Note: the PDK is modified. The flow below ran on IHP SG13G2 with a modified .lib file, in which the cells' delays, pin capacitances and power were randomly rescaled. The results are therefore not those of the original IHP SG13G2. The other PDK files (.lef, .gds, wire RC) are unchanged.

`config.mk`:
```
export PLATFORM = ihp-sg13g2
export DESIGN_NAME = spi_master_flat
export DESIGN_NICKNAME = d
export VERILOG_FILES = /design/src/rtl/spi_master_if.sv /design/src/rtl/spi_master.sv /design/src/flat_wrapper.sv
export SDC_FILE = /design/constraint.sdc
export NUM_CORES = 1
export LEC_CHECK = 0
export BUFFER_PORTS_ARGS = -buffer_cell sg13g2_buf_1
export CAP_MARGIN = 10
export CORE_MARGIN = 17
export CORE_UTILIZATION = 55
export DETAILED_ROUTE_END_ITERATION = 10
export LIB_FILES = /design/modified/sg13g2_stdcell_typ_1p20V_25C.lib
export PLACE_DENSITY = 0.77
export SLEW_MARGIN = 20
export SYNTH_ARGS = -nofsm -noshare
export SYNTH_HDL_FRONTEND = slang
export SYNTH_SLANG_ARGS = --single-unit
```
`constraint.sdc`:
```
create_clock -name i_clk -period 3.8 [get_ports i_clk]
set_input_delay 0.19 -clock i_clk [delete_from_list [all_inputs] [get_ports i_clk]]
set_output_delay 0.19 -clock i_clk [all_outputs]
set_load 0.005 [all_outputs]
```
`src/rtl/spi_master_if.sv`:
```
// SPI master byte handshake plus SPI pin bundle.
// The master modport is the spi_master view; the slave modport is the
// view of whatever feeds bytes in and owns the MISO line.
interface spi_master_if;
    logic       i_tx_valid;
    logic [7:0] i_tx_byte;
    logic       o_tx_ready;
    logic       i_cs_hold;
    logic       o_rx_valid;
    logic [7:0] o_rx_byte;
    logic       o_sck;
    logic       o_mosi;
    logic       i_miso;
    logic       o_cs_n;

    modport master (
        input  i_tx_valid, i_tx_byte, i_cs_hold, i_miso,
        output o_tx_ready, o_rx_valid, o_rx_byte, o_sck, o_mosi, o_cs_n
    );

    modport slave (
        output i_tx_valid, i_tx_byte, i_cs_hold, i_miso,
        input  o_tx_ready, o_rx_valid, o_rx_byte, o_sck, o_mosi, o_cs_n
    );
endinterface

```
`src/rtl/spi_master.sv`:
```
// SPI mode-0 initiator, MSB first, full duplex byte transfers.
// SCK half-period is CLKS_PER_HALF_BIT system clocks; CS can be held
// low across bytes through i_cs_hold. All outputs are registered.
module spi_master #(
    parameter int unsigned CLKS_PER_HALF_BIT = 2
) (
    input  logic         i_clk,
    input  logic         i_sys_rst,
    spi_master_if.master bus
);
    localparam logic [7:0] HALF_MAX   = 8'(CLKS_PER_HALF_BIT - 1);
    localparam logic [4:0] LAST_EDGE  = 5'd16;
    localparam logic [4:0] FINAL_RISE = 5'd15;

    typedef enum logic [2:0] {IDLE, LEAD, XFER, HOLD, TRAIL} state_e;

    state_e     state_q, state_d;
    logic [7:0] half_cnt_q, half_cnt_d;
    logic [4:0] edge_cnt_q, edge_cnt_d;
    logic [7:0] tx_sr_q, tx_sr_d;
    logic [7:0] rx_sr_q, rx_sr_d;
    logic [7:0] rx_byte_q, rx_byte_d;
    logic       cs_n_q, cs_n_d;
    logic       sck_q, sck_d;
    logic       mosi_q, mosi_d;
    logic       ready_q, ready_d;
    logic       rx_valid_q, rx_valid_d;
    logic       accept;
    logic       half_done;

    assign accept    = bus.i_tx_valid && ready_q;
    assign half_done = (half_cnt_q == HALF_MAX);

    // Next-state, counter, shift-register and pin logic.
    always_comb begin
        state_d    = state_q;
        half_cnt_d = half_cnt_q;
        edge_cnt_d = edge_cnt_q;
        tx_sr_d    = tx_sr_q;
        rx_sr_d    = rx_sr_q;
        rx_byte_d  = rx_byte_q;
        cs_n_d     = cs_n_q;
        sck_d      = sck_q;
        mosi_d     = mosi_q;
        rx_valid_d = 1'b0;

        unique case (state_q)
            IDLE: begin
                cs_n_d = 1'b1;
                sck_d  = 1'b0;
                mosi_d = 1'b1;
                if (accept) begin
                    tx_sr_d    = {bus.i_tx_byte[6:0], 1'b0};
                    mosi_d     = bus.i_tx_byte[7];
                    cs_n_d     = 1'b0;
                    half_cnt_d = '0;
                    state_d    = LEAD;
                end
            end
            // CS setup time; its last cycle produces the first SCK rise.
            LEAD: begin
                if (half_done) begin
                    half_cnt_d = '0;
                    edge_cnt_d = 5'd1;
                    sck_d      = 1'b1;
                    rx_sr_d    = {rx_sr_q[6:0], bus.i_miso};
                    state_d    = XFER;
                end else begin
                    half_cnt_d = half_cnt_q + 8'd1;
                end
            end
            XFER: begin
                if (edge_cnt_q == LAST_EDGE) begin
                    rx_valid_d = 1'b1;
                    rx_byte_d  = rx_sr_q;
                    half_cnt_d = '0;
                    state_d    = TRAIL;
                end else if (half_done) begin
                    half_cnt_d = '0;
                    edge_cnt_d = edge_cnt_q + 5'd1;
                    sck_d      = !sck_q;
                    if (!sck_q) begin
                        rx_sr_d = {rx_sr_q[6:0], bus.i_miso};
                    end else if (edge_cnt_q != FINAL_RISE) begin
                        mosi_d  = tx_sr_q[7];
                        tx_sr_d = {tx_sr_q[6:0], 1'b0};
                    end
                end else begin
                    half_cnt_d = half_cnt_q + 8'd1;
                end
            end
            HOLD: begin
                if (accept) begin
                    tx_sr_d    = {bus.i_tx_byte[6:0], 1'b0};
                    mosi_d     = bus.i_tx_byte[7];
                    half_cnt_d = '0;
                    edge_cnt_d = '0;
                    state_d    = XFER;
                end else if (!bus.i_cs_hold) begin
                    half_cnt_d = '0;
                    state_d    = TRAIL;
                end
            end
            // The rx_valid cycle doubles as the first TRAIL cycle; the hold
            // decision is taken there so the no-hold path keeps its timing.
            TRAIL: begin
                if (rx_valid_q && bus.i_cs_hold) begin
                    half_cnt_d = '0;
                    state_d    = HOLD;
                end else if (half_done) begin
                    half_cnt_d = '0;
                    cs_n_d     = 1'b1;
                    mosi_d     = 1'b1;
                    state_d    = IDLE;
                end else begin
                    half_cnt_d = half_cnt_q + 8'd1;
                end
            end
            default: state_d = IDLE;
        endcase

        ready_d = (state_d == IDLE) || (state_d == HOLD);
    end

    // State and output registers with synchronous active-low reset.
    always_ff @(posedge i_clk) begin
        if (!i_sys_rst) begin
            state_q    <= IDLE;
            half_cnt_q <= '0;
            edge_cnt_q <= '0;
            tx_sr_q    <= '0;
            rx_sr_q    <= '0;
            rx_byte_q  <= '0;
            cs_n_q     <= 1'b1;
            sck_q      <= 1'b0;
            mosi_q     <= 1'b1;
            ready_q    <= 1'b0;
            rx_valid_q <= 1'b0;
        end else begin
            state_q    <= state_d;
            half_cnt_q <= half_cnt_d;
            edge_cnt_q <= edge_cnt_d;
            tx_sr_q    <= tx_sr_d;
            rx_sr_q    <= rx_sr_d;
            rx_byte_q  <= rx_byte_d;
            cs_n_q     <= cs_n_d;
            sck_q      <= sck_d;
            mosi_q     <= mosi_d;
            ready_q    <= ready_d;
            rx_valid_q <= rx_valid_d;
        end
    end

    assign bus.o_tx_ready = ready_q;
    assign bus.o_rx_valid = rx_valid_q;
    assign bus.o_rx_byte  = rx_byte_q;
    assign bus.o_sck      = sck_q;
    assign bus.o_mosi     = mosi_q;
    assign bus.o_cs_n     = cs_n_q;
endmodule
```
`src/flat_wrapper.sv`:
```
// flat-port wrapper written by rule: the top's interface ports become plain ports
module spi_master_flat 
#(
    parameter int unsigned CLKS_PER_HALF_BIT = 2
)
  (i_clk, i_sys_rst, bus_i_tx_valid, bus_i_tx_byte, bus_i_cs_hold, bus_i_miso, bus_o_tx_ready, bus_o_rx_valid, bus_o_rx_byte, bus_o_sck, bus_o_mosi, bus_o_cs_n);
  spi_master_if bus_i ();
  input  logic i_clk;
  input  logic i_sys_rst;
  input wire logic [$bits(bus_i.i_tx_valid)-1:0] bus_i_tx_valid;
  input wire logic [$bits(bus_i.i_tx_byte)-1:0] bus_i_tx_byte;
  input wire logic [$bits(bus_i.i_cs_hold)-1:0] bus_i_cs_hold;
  input wire logic [$bits(bus_i.i_miso)-1:0] bus_i_miso;
  output wire logic [$bits(bus_i.o_tx_ready)-1:0] bus_o_tx_ready;
  output wire logic [$bits(bus_i.o_rx_valid)-1:0] bus_o_rx_valid;
  output wire logic [$bits(bus_i.o_rx_byte)-1:0] bus_o_rx_byte;
  output wire logic [$bits(bus_i.o_sck)-1:0] bus_o_sck;
  output wire logic [$bits(bus_i.o_mosi)-1:0] bus_o_mosi;
  output wire logic [$bits(bus_i.o_cs_n)-1:0] bus_o_cs_n;
  assign bus_i.i_tx_valid = bus_i_tx_valid;
  assign bus_i.i_tx_byte = bus_i_tx_byte;
  assign bus_i.i_cs_hold = bus_i_cs_hold;
  assign bus_i.i_miso = bus_i_miso;
  assign bus_o_tx_ready = bus_i.o_tx_ready;
  assign bus_o_rx_valid = bus_i.o_rx_valid;
  assign bus_o_rx_byte = bus_i.o_rx_byte;
  assign bus_o_sck = bus_i.o_sck;
  assign bus_o_mosi = bus_i.o_mosi;
  assign bus_o_cs_n = bus_i.o_cs_n;
  spi_master #(.CLKS_PER_HALF_BIT(CLKS_PER_HALF_BIT)) u_core (.i_clk(i_clk), .i_sys_rst(i_sys_rst), .bus(bus_i));
endmodule
```
`ihp-sg13g2_excerpts/config.mk`:
```
# Excerpt of ihp-sg13g2/config.mk
# A value set with ?= is a default, which the design's own settings replace.
export DONT_USE_CELLS += \
sg13g2_lgcp_1 \
sg13g2_sighold \
sg13g2_slgcp_1 \
sg13g2_dfrbp_2
export IO_PLACER_V ?= Metal2
export IO_PLACER_H ?= Metal3
export CORE_MARGIN ?= 17.5
export PLACE_DENSITY ?= 0.65
export MIN_ROUTING_LAYER    ?= Metal2
export MAX_ROUTING_LAYER    ?= Metal5
```
`ihp-sg13g2_excerpts/tech.lef`:
```
# Excerpt of ihp-sg13g2/lef/sg13g2_tech.lef
LAYER Metal1
  TYPE ROUTING ;
  DIRECTION HORIZONTAL ;
  PITCH 0.42 ;
  WIDTH 0.16 ;
END Metal1
LAYER Metal2
  TYPE ROUTING ;
  DIRECTION VERTICAL ;
  PITCH 0.48 ;
  WIDTH 0.20 ;
END Metal2
LAYER Metal3
  TYPE ROUTING ;
  DIRECTION HORIZONTAL ;
  PITCH 0.42 ;
  WIDTH 0.20 ;
END Metal3
LAYER Metal4
  TYPE ROUTING ;
  DIRECTION VERTICAL ;
  PITCH 0.48 ;
  WIDTH 0.20 ;
END Metal4
LAYER Metal5
  TYPE ROUTING ;
  DIRECTION HORIZONTAL ;
  PITCH 0.42 ;
  WIDTH 0.20 ;
END Metal5
# Excerpt of ihp-sg13g2/lef/sg13g2_stdcell.lef
SITE CoreSite
  CLASS CORE ;
  SIZE 0.48 BY 3.78 ;
END CoreSite
```
`ihp-sg13g2_excerpts/setRC.tcl`:
```
# Excerpt of ihp-sg13g2/setRC.tcl
# Resistance in kohm and capacitance in pF, per um of wire. Final timing uses extracted values instead.
set_layer_rc -layer Metal2 -resistance 2.53519E-03 -capacitance 1.69121E-04
set_layer_rc -layer Metal3 -resistance 1.54329E-03 -capacitance 1.82832E-04
set_layer_rc -layer Metal4 -resistance 6.31424E-04 -capacitance 1.66454E-04
set_layer_rc -layer Metal5 -resistance 6.84051E-04 -capacitance 8.57431E-05
set_wire_rc -signal -resistance 2.07259E-03 -capacitance 1.73072E-04
set_wire_rc -clock -resistance 2.48603E-03 -capacitance 1.44812E-04
```
`ihp-sg13g2_excerpts/modified/cells.lib`:
```
/* Modified .lib (not the original IHP SG13G2 values) */
/* Excerpt of the modified library that the flow read. It holds, for a selection of cell families,
   the type with the most instances after synthesis of run 1. Some cells of the worst setup path
   after layout of run 1 are included. Delay tables are given for some arcs of that path, cut to the
   rows and columns near its slews and loads. Further tables are examples, with their first few
   index points only. Everything else is left out. */
/* /design/modified/sg13g2_stdcell_typ_1p20V_25C.lib (modified) */
library (sg13g2_stdcell_typ_1p20V_25C) {
  delay_model : table_lookup;
  capacitive_load_unit (1,pf);
  leakage_power_unit : "1pW";
  time_unit : "1ns";
  voltage_unit : "1V";
  nom_voltage : 1.2;
  power_lut_template (POWER_7x7ds1) {
    variable_1 : input_transition_time;
    variable_2 : total_output_net_capacitance;
  }
  lu_table_template (TIMING_DELAY_7x7ds1) {
    variable_1 : input_net_transition;
    variable_2 : total_output_net_capacitance;
  }
  power_lut_template (passive_POWER_7x1ds1) {
    variable_1 : input_transition_time;
  }
  cell (sg13g2_a21oi_1) {
    area : 9.072;
    cell_leakage_power : 194.611;
    pin (Y) {
      direction : "output";
      function : "!((A1*A2)+B1)";
      timing () {
        related_pin : "A1";
        timing_sense : negative_unate;
        timing_type : combinational;
        cell_rise (TIMING_DELAY_7x7ds1) {
          index_1 ("0.0186, 0.0966, 0.174");
          index_2 ("0.001, 0.0234, 0.039");
          values ( \
            "0.0581686, 0.221592, 0.333233", \
            "0.0900833, 0.261841, 0.374008", \
            "0.107553, 0.29568, 0.409274" \
          );
        }
      }
      internal_power () {
        related_pin : "B1";
        rise_power (POWER_7x7ds1) {
          index_1 ("0.0186, 0.0966");
          index_2 ("0.001, 0.0234, 0.039");
          values ( \
            "0.00220478, 0.00264468, 0.0026041", \
            "0.00214634, 0.00240001, 0.00244723" \
          );
        }
      }
    }
    pin (A1) {
      direction : "input";
      capacitance : 0.00316462;
    }
    pin (A2) {
      direction : "input";
      capacitance : 0.00320196;
    }
    pin (B1) {
      direction : "input";
      capacitance : 0.0030222;
    }
  }
  cell (sg13g2_and2_1) {
    area : 9.072;
    cell_leakage_power : 224.304;
    pin (X) {
      direction : "output";
      function : "(A*B)";
      timing () {
        related_pin : "A";
        timing_sense : positive_unate;
        timing_type : combinational;
        cell_rise (TIMING_DELAY_7x7ds1) {
          index_1 ("0.0186, 0.0966, 0.174");
          index_2 ("0.001, 0.0234, 0.039");
          values ( \
            "0.11801, 0.240446, 0.318237", \
            "0.175307, 0.299476, 0.377132", \
            "0.212908, 0.338547, 0.416605" \
          );
        }
      }
    }
    pin (A) {
      direction : "input";
      capacitance : 0.00221203;
    }
    pin (B) {
      direction : "input";
      capacitance : 0.00220642;
    }
  }
  cell (sg13g2_buf_1) {
    area : 7.2576;
    cell_leakage_power : 275.792;
    pin (X) {
      direction : "output";
      function : "A";
      timing () {
        related_pin : "A";
        timing_sense : positive_unate;
        timing_type : combinational;
        cell_rise (TIMING_DELAY_7x7ds1) {
          index_1 ("0.0186, 0.0966");
          index_2 ("0.001, 0.0234");
          values ( \
            "0.0710723, 0.1649", \
            "0.118653, 0.213396" \
          );
        }
      }
    }
    pin (A) {
      direction : "input";
      capacitance : 0.00185598;
    }
  }
  cell (sg13g2_dfrbpq_1) {
    area : 48.9888;
    cell_leakage_power : 704.512;
    pin (Q) {
      direction : "output";
      function : "IQ";
      timing () {
        related_pin : "CLK";
        timing_sense : non_unate;
        timing_type : rising_edge;
        cell_rise (TIMING_DELAY_7x7ds1) {
          index_1 ("0.0186, 0.0966, 0.174");
          index_2 ("0.0234, 0.039");
          values ( \
            "0.367783, 0.439688", \
            "0.431105, 0.503202", \
            "0.473515, 0.545594" \
          );
        }
      }
    }
    pin (CLK) {
      direction : "input";
      capacitance : 0.00304665;
      internal_power () {
        rise_power (passive_POWER_7x1ds1) {
          index_1 ("0.0186, 0.0966, 0.174");
          values ( \
            "0.0110468, 0.0106605, 0.0106869" \
          );
        }
      }
    }
    pin (D) {
      direction : "input";
      capacitance : 0.00156158;
    }
    pin (RESET_B) {
      direction : "input";
      capacitance : 0.00559533;
    }
    ff (IQ,IQN) {
      clear : "RESET_B'";
      clocked_on : "CLK";
      next_state : "D";
    }
  }
  cell (sg13g2_inv_1) {
    area : 5.4432;
    cell_leakage_power : 120.966;
    pin (Y) {
      direction : "output";
      function : "!(A)";
      timing () {
        related_pin : "A";
        timing_sense : negative_unate;
        timing_type : combinational;
        cell_rise (TIMING_DELAY_7x7ds1) {
          index_1 ("0.0186, 0.0966, 0.174");
          index_2 ("0.001, 0.0234");
          values ( \
            "0.03496, 0.144325", \
            "0.0677168, 0.216544", \
            "0.0840808, 0.273751" \
          );
        }
      }
    }
    pin (A) {
      direction : "input";
      capacitance : 0.00286745;
    }
  }
  cell (sg13g2_mux2_1) {
    area : 18.144;
    cell_leakage_power : 472.971;
    pin (X) {
      direction : "output";
      function : "(!S*A0)+(S*A1)";
      timing () {
        related_pin : "A0";
        timing_sense : positive_unate;
        timing_type : combinational;
        cell_rise (TIMING_DELAY_7x7ds1) {
          index_1 ("0.0186, 0.0966");
          index_2 ("0.001, 0.0234, 0.039");
          values ( \
            "0.0894269, 0.169364, 0.21961", \
            "0.129626, 0.209939, 0.260294" \
          );
        }
      }
      internal_power () {
        related_pin : "S";
        rise_power (POWER_7x7ds1) {
          index_1 ("0.0186, 0.0966");
          index_2 ("0.001, 0.0234");
          values ( \
            "0.0119813, 0.0124837", \
            "0.0118608, 0.0123377" \
          );
        }
      }
    }
    pin (A0) {
      direction : "input";
      capacitance : 0.00297519;
    }
    pin (A1) {
      direction : "input";
      capacitance : 0.00308653;
    }
    pin (S) {
      direction : "input";
      capacitance : 0.00540383;
    }
  }
  cell (sg13g2_nand2_1) {
    area : 7.2576;
    cell_leakage_power : 199.052;
    pin (Y) {
      direction : "output";
      function : "!(A*B)";
    }
    pin (A) {
      direction : "input";
      capacitance : 0.00251076;
    }
    pin (B) {
      direction : "input";
      capacitance : 0.00259096;
    }
  }
  cell (sg13g2_nand3_1) {
    area : 9.072;
    pin (Y) {
      direction : "output";
      function : "!(A*B*C)";
      timing () {
        related_pin : "B";
        timing_sense : negative_unate;
        timing_type : combinational;
        cell_fall (TIMING_DELAY_7x7ds1) {
          index_1 ("0.174, 0.3294");
          index_2 ("0.0234, 0.039, 0.0648");
          values ( \
            "0.453208, 0.622489, 0.89748", \
            "0.549178, 0.731603, 1.01439" \
          );
        }
      }
    }
    pin (A) {
      direction : "input";
      capacitance : 0.0025054;
    }
    pin (B) {
      direction : "input";
      capacitance : 0.00261826;
    }
    pin (C) {
      direction : "input";
      capacitance : 0.00259188;
    }
  }
  cell (sg13g2_nor2_1) {
    area : 7.2576;
    cell_leakage_power : 187.407;
    pin (Y) {
      direction : "output";
      function : "!(A+B)";
    }
    pin (A) {
      direction : "input";
      capacitance : 0.00231092;
    }
    pin (B) {
      direction : "input";
      capacitance : 0.00221849;
    }
  }
  cell (sg13g2_nor2b_1) {
    area : 9.072;
    pin (Y) {
      direction : "output";
      function : "!(A+!B_N)";
      timing () {
        related_pin : "B_N";
        timing_sense : positive_unate;
        timing_type : combinational;
        cell_rise (TIMING_DELAY_7x7ds1) {
          index_1 ("0.0966, 0.174, 0.3294, 0.6408");
          index_2 ("0.001, 0.0234, 0.039");
          values ( \
            "0.163415, 0.367327, 0.506937", \
            "0.196833, 0.401025, 0.540584", \
            "0.244373, 0.449799, 0.589684", \
            "0.309501, 0.519763, 0.659079" \
          );
        }
      }
    }
    pin (A) {
      direction : "input";
      capacitance : 0.00222184;
    }
    pin (B_N) {
      direction : "input";
      capacitance : 0.00172211;
    }
  }
  cell (sg13g2_o21ai_1) {
    area : 9.072;
    cell_leakage_power : 231.751;
    pin (Y) {
      direction : "output";
      function : "!((A1+A2)*B1)";
      timing () {
        related_pin : "A1";
        timing_sense : negative_unate;
        timing_type : combinational;
        cell_rise (TIMING_DELAY_7x7ds1) {
          index_1 ("0.3294, 0.6408, 1.263");
          index_2 ("0.0234, 0.039, 0.0648");
          values ( \
            "0.602138, 0.804764, 1.12782", \
            "0.754259, 0.982307, 1.32679", \
            "0.982055, 1.25714, 1.65688" \
          );
        }
        cell_fall (TIMING_DELAY_7x7ds1) {
          index_1 ("0.174, 0.3294, 0.6408");
          index_2 ("0.001, 0.0234, 0.039");
          values ( \
            "0.161795, 0.371336, 0.493295", \
            "0.200646, 0.458188, 0.593912", \
            "0.247666, 0.591224, 0.755764" \
          );
        }
      }
    }
    pin (A1) {
      direction : "input";
      capacitance : 0.00333783;
    }
    pin (A2) {
      direction : "input";
      capacitance : 0.00330719;
    }
    pin (B1) {
      direction : "input";
      capacitance : 0.00317753;
    }
  }
  cell (sg13g2_or2_1) {
    area : 9.072;
    cell_leakage_power : 165.449;
    pin (X) {
      direction : "output";
      function : "(A+B)";
      timing () {
        related_pin : "A";
        timing_sense : positive_unate;
        timing_type : combinational;
        cell_rise (TIMING_DELAY_7x7ds1) {
          index_1 ("0.0186, 0.0966, 0.174");
          index_2 ("0.001, 0.0234, 0.039");
          values ( \
            "0.0834227, 0.181065, 0.245346", \
            "0.138425, 0.236841, 0.301201", \
            "0.173896, 0.273599, 0.337897" \
          );
        }
      }
    }
    pin (A) {
      direction : "input";
      capacitance : 0.0021725;
    }
    pin (B) {
      direction : "input";
      capacitance : 0.00202147;
    }
  }
  cell (sg13g2_tiehi) {
    area : 7.2576;
    cell_leakage_power : 136.455;
    pin (L_HI) {
      direction : "output";
      function : "1";
    }
  }
  cell (sg13g2_xnor2_1) {
    area : 14.5152;
    cell_leakage_power : 473.284;
    pin (Y) {
      direction : "output";
      function : "!(A^B)";
      timing () {
        related_pin : "A";
        timing_sense : non_unate;
        timing_type : combinational;
        cell_rise (TIMING_DELAY_7x7ds1) {
          index_1 ("0.0186, 0.0966");
          index_2 ("0.001, 0.0234, 0.039");
          values ( \
            "0.0685391, 0.234883, 0.348197", \
            "0.103242, 0.275415, 0.389188" \
          );
        }
      }
    }
    pin (A) {
      direction : "input";
      capacitance : 0.00410391;
    }
    pin (B) {
      direction : "input";
      capacitance : 0.00371447;
    }
  }
}
```
The following results are with the modified .lib, not the original.
Cells and area after synthesis of run 1, for the excerpt's cell types
cells by type
  library cell      count  area (sq um)
  dfrbpq_1          44     2155.5
  a21oi_1           33     299.4
  nand2_1           31     225.0
  nand3_1           27     244.9
  and2_1            21     190.5
  o21ai_1           20     181.4
  buf_1             19     137.9
  nor2_1            16     116.1
  mux2_1            15     272.2
  inv_1             8      43.5
  nor2b_1           5      45.4
  or2_1             4      36.3
  xnor2_1           1      14.5
  tiehi             1      7.3
  other types (16)  56     665.7
  total             301    4635.6

Worst setup path after layout of run 1, arc by arc
With extracted wires. A load is pins plus wire; the timer also models wire resistance, so a delay can differ from the table's value at that load.

launch
  path type = register to register
  launch clock arrival = 0.3362 ns

arcs
  library cell  arc     edges       wire delay to the input (ns)  slew at the input (ns)  load capacitance (pF)  arc delay (ns)
  dfrbpq_1      CLK->Q  rise->rise  0.0000                        0.0707                  0.0261                 0.4225
  nor2b_1       B_N->Y  rise->rise  0.0004                        0.1857                  0.0199                 0.3723
  nand3_1       B->Y    rise->fall  0.0003                        0.2959                  0.0269                 0.5690
  o21ai_1       A1->Y   fall->rise  0.0004                        0.4814                  0.0286                 0.7480
  o21ai_1       A1->Y   rise->fall  0.0004                        0.6232                  0.0030                 0.2757

end of the path
  arrival time = 2.7252 ns
  data required time = 3.8590 ns
  setup slack = 1.1339 ns

The following results are with the modified .lib, not the original.
==> results of run 1 <==
[layout by cell type (no fill, tap or decap)]
cell type and instances:
and3_1 8, mux2_2 1, tiehi 44, buf_4 13, and4_1 2, dfrbpq_1 44, nand2b_1 8, nand3_1 27
or4_1 1, mux2_1 15, nor2_1 16, a21o_1 4, o21ai_1 20, or3_1 1, nor4_2 1, inv_1 8
nand4_1 6, xnor2_1 1, a221oi_1 5, a22oi_1 5, or2_1 4, buf_1 42, a21oi_1 33, nor2b_1 5
and2_1 21, nand2_2 1, nor3_1 5, nor4_1 3, nand3b_1 4, nand2_1 31, nor2_2 1
[synthesized netlist by cell type, drive strengths merged]
cell,n,area share
a21oi,33,0.065
xnor2,1,0.0031
or2,4,0.0078
nor2,17,0.027
dfrbpq,44,0.46
nand3,27,0.053
nor3,5,0.0098
o21ai,20,0.039
tiehi,1,0.0016
nand4,6,0.014
a21o,4,0.011
and3,8,0.022
a22oi,5,0.012
and2,21,0.041
or4,1,0.0031
nand3b,4,0.011
nand2,32,0.051
nor4,4,0.012
a221oi,5,0.016
nand2b,8,0.016
nor2b,5,0.0098
and4,2,0.0063
inv,8,0.0094
or3,1,0.0027
mux2,16,0.063
buf,19,0.030
[worst max-delay path: stages (launching register included)]
cell	delay (ns)
dfrbpq_1	0.42
nor2b_1	0.37
nand3_1	0.57
o21ai_1	0.75
o21ai_1	0.28
[per-layer routing]
metal   share of wire  global-route usage
Metal4          0.035                   0
Metal3           0.42              0.1121
Metal2           0.55              0.1955
Metal5              0                   0
[where the power goes]
| group | switching [W] | internal, W | total, W |
|---|---|---|---|
| logic | 0.0000509 | 0.0000316 | 0.0000826 |
| registers | 0.00000531 | 0.000633 | 0.000638 |
| clock network | 0.000106 | 0.000117 | 0.000223 |
[path summary, 6_finish.rpt]
kind                              from              endpoint  slack, ns  cells past startpoint
setup / recovery  u_core.half_cnt_q[0]  u_core.edge_cnt_q[4]       1.13                      4
hold / removal              bus_i_miso     u_core.rx_sr_q[0]       0.14                      3
setup reg to reg  u_core.half_cnt_q[0]  u_core.edge_cnt_q[4]       1.13                      4
hold reg to reg      u_core.rx_sr_q[4]     u_core.rx_sr_q[5]       0.56                      2
[cell type report]
class	count	area [µm²]	share of cell area
Inverter	8	43.55	0.008211
Multi-Input combinational cell	229	2292	0.4321
Timing Repair Buffer	42	304.8	0.05748
Clock buffer	13	188.7	0.03558
Tie cell	44	319.3	0.06021
Sequential cell	44	2156	0.4064
[flip-flops by register name, summed over array words and instances, names as in the netlist]
name,cells
u_core.edge_cnt_q,5
u_core.bus.o_cs_n,1
u_core.bus.o_tx_ready,1
u_core.bus.o_rx_byte,8
u_core.bus.o_mosi,1
u_core.bus.o_sck,1
u_core.state_q,3
u_core.bus.o_rx_valid,1
u_core.half_cnt_q,8
u_core.rx_sr_q,8
u_core.tx_sr_q,7
[cells by family after synthesis]
group                  Yosys count
multiplexers                    16
other                            1
AND/OR/NAND/NOR                145
XOR/XNOR                         1
flip-flops                      44
AO/OA/AOI/OAI                   67
buffers and inverters           27
[stage by stage]
step | hold WS [ns] | cell area (µm²) | util | std cells
after floorplan | 0.3728 | 4948 | - | 344
after global placement | 0.4978 | 5115 | 0.6451 | 367
after detailed placement | 0.5036 | 5115 | 0.6451 | 367
after CTS | 0.1256 | 5303 | 0.6689 | 380
after global routing | 0.1179 | 5303 | 0.6689 | 380
final | 0.1420 | 5303 | 0.6689 | 380
==> run summary, run 1 <==
Crit Path Max Fanout = 7
share of cells above drive strength 1 = 0.04474
Netlist cell types = 30
Synth warnings = 1
Worst setup EP type = flop
Row Count = 23
CTS tree = done
Clk Latency, worst-skew pair = 0.34 ns
Post-Syn Instances = 301
Remaining DRCs = 0
fmax = 0.3751 GHz
Clock Skew = 0.008271 ns
Wirelength per Cell = 20.97 µm
tap cells = 0
Worst-Margin Slew = 0.6619 ns
DR pass1 iterations = 4
Routed Antenna Nets = 0
Metal4 WL = 275 µm
Overflow after GRT = 0
largest net degree at the start of global routing = 9
total wire length = 7.968 mm
Vias = 2234
setup violators final = 0
critical path class = flop to flop
Worst-path clk slew = 0.07 ns
worst setup slack after layout = 1.134 ns
Die ar. = 15830 µm²
Compound-Gate Fraction of Synth Area = 0.1420
sequential area share after synthesis = 0.4650
Post-CTS Resized = 0
post-synthesis xor/xnor area fraction = 0.003131
Post-DP HPWL = 6.119 mm
vias per inst = 5.879
# fillers = 407
main combinational cell family by area after synthesis = simple AND/OR/NAND/NOR gates
Ant. Diodes = 0
TritonCTS buffer count = 9
max-fanout violation count = 0
Final nets = 391
WL Metal2 = 4.351 mm
max-cap violations = 0
CTS root buffer = buf_4
Core Area = 7929 µm²
I/O pin total = 26
routed wl Metal3 = 3.342 mm
clk sinks = 44
Arr. time, crit path = 2.73 ns
register bit total from synthesis = 44
minimum clock period = 2.666 ns
Post-Synthesis Cell Area = 4636 µm²
total track usage = 0.07431
status = completed
Die Ht = 125.8 µm
max-slew violations = 0
CTS Buffer Depth = 2
unrepaired setup endpoints after global routing = false
Starting Density = 0.5847
Tcrit/Tclk final = 0.7016
routability-driven placement congestion ratio = 0.4545
Post-Route Setup TNS = 0 ns
Required @ worst endpoint = 3.86 ns
port bufs = 25
Pleak = 403.2 nW
area growth from synthesis to layout = 14.40%
pre-CTS WS = 1.160 ns
vias in the first global route = 2268
drt first-iter violations = 124
CTS hold repair buffers = 0
normalized max-slew margin = 0.7360
Power Total = 0.0009441 W
power per cell area = 178.0 nW/µm²
final hold violation count = 0
setup repair bufs after CTS = 0
Startpoint Class = flop
H-tree lvl count = 3
simple-gate portion of the synthesized area = 0.2861
Tightest Hold Check Type = input port to flop
initial antenna violation count = 0
Mapped Avg Cell Area = 15.40 µm²
die width = 125.8 µm
global-route wire length before repair = 13.35 mm
worst vdd ir = 3.439 mV
mux contribution to synthesized area = 0.06302
No activity file was read; power rests on OpenSTA's default activity.
==> run 2: changes to the inputs <==
- ABC_AREA: default -> 1
- clock period: 3.8 -> 2.7 ns (I/O delays scaled with it)
The following results are with the modified .lib, not the original.
==> run summary, run 2 <==
Hold Path Cell Cnt = 3 (unchanged)
Pleak = 401.8 nW (was 403.2 nW)
Worst setup EP type = flop (unchanged)
Final nets = 404 (was 391)
top cells by area, synth = dfrbpq_1 (49%), a21oi_1 (12%), nor2_1 (6.8%), nor3_1 (5.6%), inv_1 (4.5%) (was dfrbpq_1 (46%), a21oi_1 (6.5%), mux2_1 (5.9%), nand3_1 (5.3%), nand2_1 (4.9%))
total wire length = 6.763 mm (was 7.968 mm)
CTS Buffer Depth = 2 (unchanged)
final hold violation count = 0 (unchanged)
clk sinks = 44 (unchanged)
DR pass1 iterations = 4 (unchanged)
Yosys top cell area share = 0.4944 (was 0.4650)
setup repair bufs after CTS = 0 (unchanged)
Crit path top cell by count = a21oi_1 (was o21ai_1)
crit path cell chain = nor2_2 > nand2_2 > buf_1 > a21oi_1 > nor2_1 > nand2_1 > a21oi_1 > nor2_1 > inv_1 > a21oi_1 (was nor2b_1 > nand3_1 > o21ai_1 > o21ai_1)
H-tree lvl count = 3 (unchanged)
Crit path buffers/inverters = 2 (was 0)
I/O pin total = 26 (unchanged)
Synth area leader = dfrbpq_1 (unchanged)
Wirelength per Cell = 17.21 µm (was 20.97 µm)
routability-driven placement congestion ratio = 0.4776 (was 0.4545)
share of cells above drive strength 1 = 0.1094 (was 0.04474)
most numerous cell in the Yosys netlist = a21oi_1 (was dfrbpq_1)
tap cells = 0 (unchanged)
CTS root buffer = buf_4 (unchanged)
Post-CTS Resized = 0 (unchanged)
Netlist cell types = 24 (was 30)
Worst R2R Path Depth = 10 (was 4)
status = completed (unchanged)
most common cell after layout, fill and taps aside = a21oi_1
Post-DP HPWL = 5.314 mm (was 6.119 mm)
total track usage = 0.06518 (was 0.07431)
fmax = 0.4406 GHz (was 0.3751 GHz)
max-cap violations = 0 (unchanged)
power per cell area = 280.8 nW/µm² (was 178.0 nW/µm²)
Required @ worst endpoint = 2.82 ns (was 3.86 ns)
normalized max-slew margin = 0.7802 (was 0.7360)
Row Count = 23 (unchanged)
vias in the first global route = 2130 (was 2268)
Post-Syn Instances = 303 (was 301)
Core Area = 7679 µm² (was 7929 µm²)
Die ar. = 15140 µm² (was 15830 µm²)
Worst path top cell family by delay = simple AND/OR/NAND/NOR gates (was compound AO/OA/AOI/OAI gates)
largest net degree at the start of global routing = 9 (unchanged)
Clock Skew = 0.007130 ns (was 0.008271 ns)
Die Ht = 123.0 µm (was 125.8 µm)
global-route wire length before repair = 11.63 mm (was 13.35 mm)
vias per inst = 5.361 (was 5.879)
r2r setup slk = 0.43 ns (was 1.13 ns)
Routed Antenna Nets = 0 (unchanged)
ys flop type = dfrbpq_1 (unchanged)
Synth top cells by count = a21oi_1 (58), dfrbpq_1 (44), nor2_1 (41) (was dfrbpq_1 (44), a21oi_1 (33), nand2_1 (31))
hold slack = 0.08198 ns (was 0.1420 ns)
Tcrit/Tclk final = 0.8407 (was 0.7016)
minimum clock period = 2.270 ns (was 2.666 ns)
max-fanout violation count = 0 (unchanged)
CP max-delay cell = dfrbpq_1 (was o21ai_1)
area growth from synthesis to layout = 16.94% (was 14.40%)
Starting Density = 0.5678 (was 0.5847)
end of the worst hold path = u_core.tx_sr_q[1] (was u_core.rx_sr_q[0])
Synth warnings = 1 (unchanged)
port bufs = 25 (unchanged)
Crit Path Max Fanout = 8 (was 7)
drt first-iter violations = 114 (was 124)
initial antenna violation count = 0 (unchanged)
TritonCTS buffer count = 9 (unchanged)
Remaining DRCs = 0 (unchanged)
max-slew violations = 0 (unchanged)
Post-Route Setup TNS = 0 ns (unchanged)
Worst-path clk slew = 0.07 ns (about the same)
Arr. time, crit path = 2.39 ns (was 2.73 ns)
Hold Startpoint = bus_i_tx_byte[0] (was bus_i_miso)
Startpoint Class = flop (unchanged)
Post-Synthesis Cell Area = 4360 µm² (was 4636 µm²)
Ant. Diodes = 0 (unchanged)
unrepaired setup endpoints after global routing = false (unchanged)
sequential area share after synthesis = 0.4944 (was 0.4650)
# fillers = 395 (was 407)
Clk Latency, worst-skew pair = 0.33 ns (was 0.34 ns)
Overflow after GRT = 0 (unchanged)
CTS hold repair buffers = 0 (unchanged)
Worst-Margin Slew = 0.5511 ns (was 0.6619 ns)
worst reg2reg startpoint = u_core.state_q[2] (was u_core.half_cnt_q[0])
register bit total from synthesis = 44 (unchanged)
FF-to-FF End = u_core.half_cnt_q[7] (was u_core.edge_cnt_q[4])
Vias = 2107 (was 2234)
Tightest Hold Check Type = input port to flop (unchanged)
CTS tree = done (unchanged)
die width = 123.0 µm (was 125.8 µm)
Mapped Avg Cell Area = 14.39 µm² (was 15.40 µm²)
Largest stage delay, worst path = 0.42 ns (was 0.75 ns)
setup violators final = 0 (unchanged)
worst vdd ir = 3.406 mV (was 3.439 mV)
most frequent cells in the layout = a21oi_1 (58), dfrbpq_1 (44), tiehi (44) (was dfrbpq_1 (44), tiehi (44), buf_1 (42))
critical path class = flop to flop (unchanged)
-- run 2: changes by cell type after synthesis, moves of 21 or more --
cell,previous run,this run
inv_1,8,36
a21oi_1,33,58
and2_1,21,0
nor2_1,16,41
nand3_1,27,4
nor3_1,5,27
-- run 2: cells by family after synthesis --
logic type | synth area share
other | 0.001665
XOR/XNOR | 0.009988
AND/OR/NAND/NOR | 0.2655
AO/OA/AOI/OAI | 0.1602
buffers and inverters | 0.06825
flip-flops | 0.4944
-- run 2: where the power goes --
part | total [W] | internal (W) | switching (W)
Sequential | 0.000952 | 0.000932 | 0.0000195
Clock | 0.000316 | 0.000164 | 0.000152
Combinational | 0.000164 | 0.0000709 | 0.0000927
-- run 2: worst register-to-register path: cells and delay by family, from the launching register on --
kind | cells | stage delay, ns
simple gates | 5 | 0.92
flops | 1 | 0.42
compound gates | 3 | 0.40
buf+inv | 2 | 0.31
-- run 2: worst max-delay path by stage --
| stage | start | to | slack, ns | cells after the start |
|---|---|---|---|---|
| after global placement | u_core.state_q[2] | u_core.tx_sr_q[5] | 0.55 | 10 |
| after detailed placement | u_core.state_q[2] | u_core.half_cnt_q[7] | 0.49 | 10 |
| after floorplan | u_core.half_cnt_q[0] | u_core.tx_sr_q[1] | 0.90 | 10 |
| final | u_core.state_q[2] | u_core.half_cnt_q[7] | 0.43 | 10 |
| after CTS | u_core.state_q[1] | u_core.half_cnt_q[7] | 0.43 | 11 |
| after global routing | u_core.state_q[2] | u_core.tx_sr_q[6] | 0.13 | 10 |
-- run 2: metal layers --
layer / wire length (µm) / share of wire / up-vias / GRT usage
Metal1: - / - / 1157 / -
Metal2: 3683 / 0.54 / 915 / 0.1709
Metal3: 2949 / 0.44 / 35 / 0.09908
Metal4: 131 / 0.019 / 0 / 0
Metal5: 0 / 0 / - / 0
-- run 2: cell type report --
class / count / area (µm²) / area share
tie cells: 44 / 319.3 / 0.06263
inverters: 41 / 235.9 / 0.04626
flip-flops and latches: 44 / 2156 / 0.4228
clock buffers: 13 / 188.7 / 0.03701
multi-input cells: 210 / 1900 / 0.3726
repair buffers: 41 / 299.4 / 0.05872
-- run 2: stage by stage --
stage | cells | worst slack, ns | util | total power [W] | cell area, µm²
after floorplan | 346 | 0.9026 | - | 0.001088 | 4672
after global placement | 380 | 0.5528 | 0.6394 | 0.001127 | 4910
after detailed placement | 380 | 0.4921 | 0.6394 | 0.001131 | 4910
after CTS | 393 | 0.4327 | 0.6640 | 0.001439 | 5098
after global routing | 393 | 0.1277 | 0.6640 | 0.001489 | 5098
final | 393 | 0.4302 | 0.6640 | 0.001432 | 5098
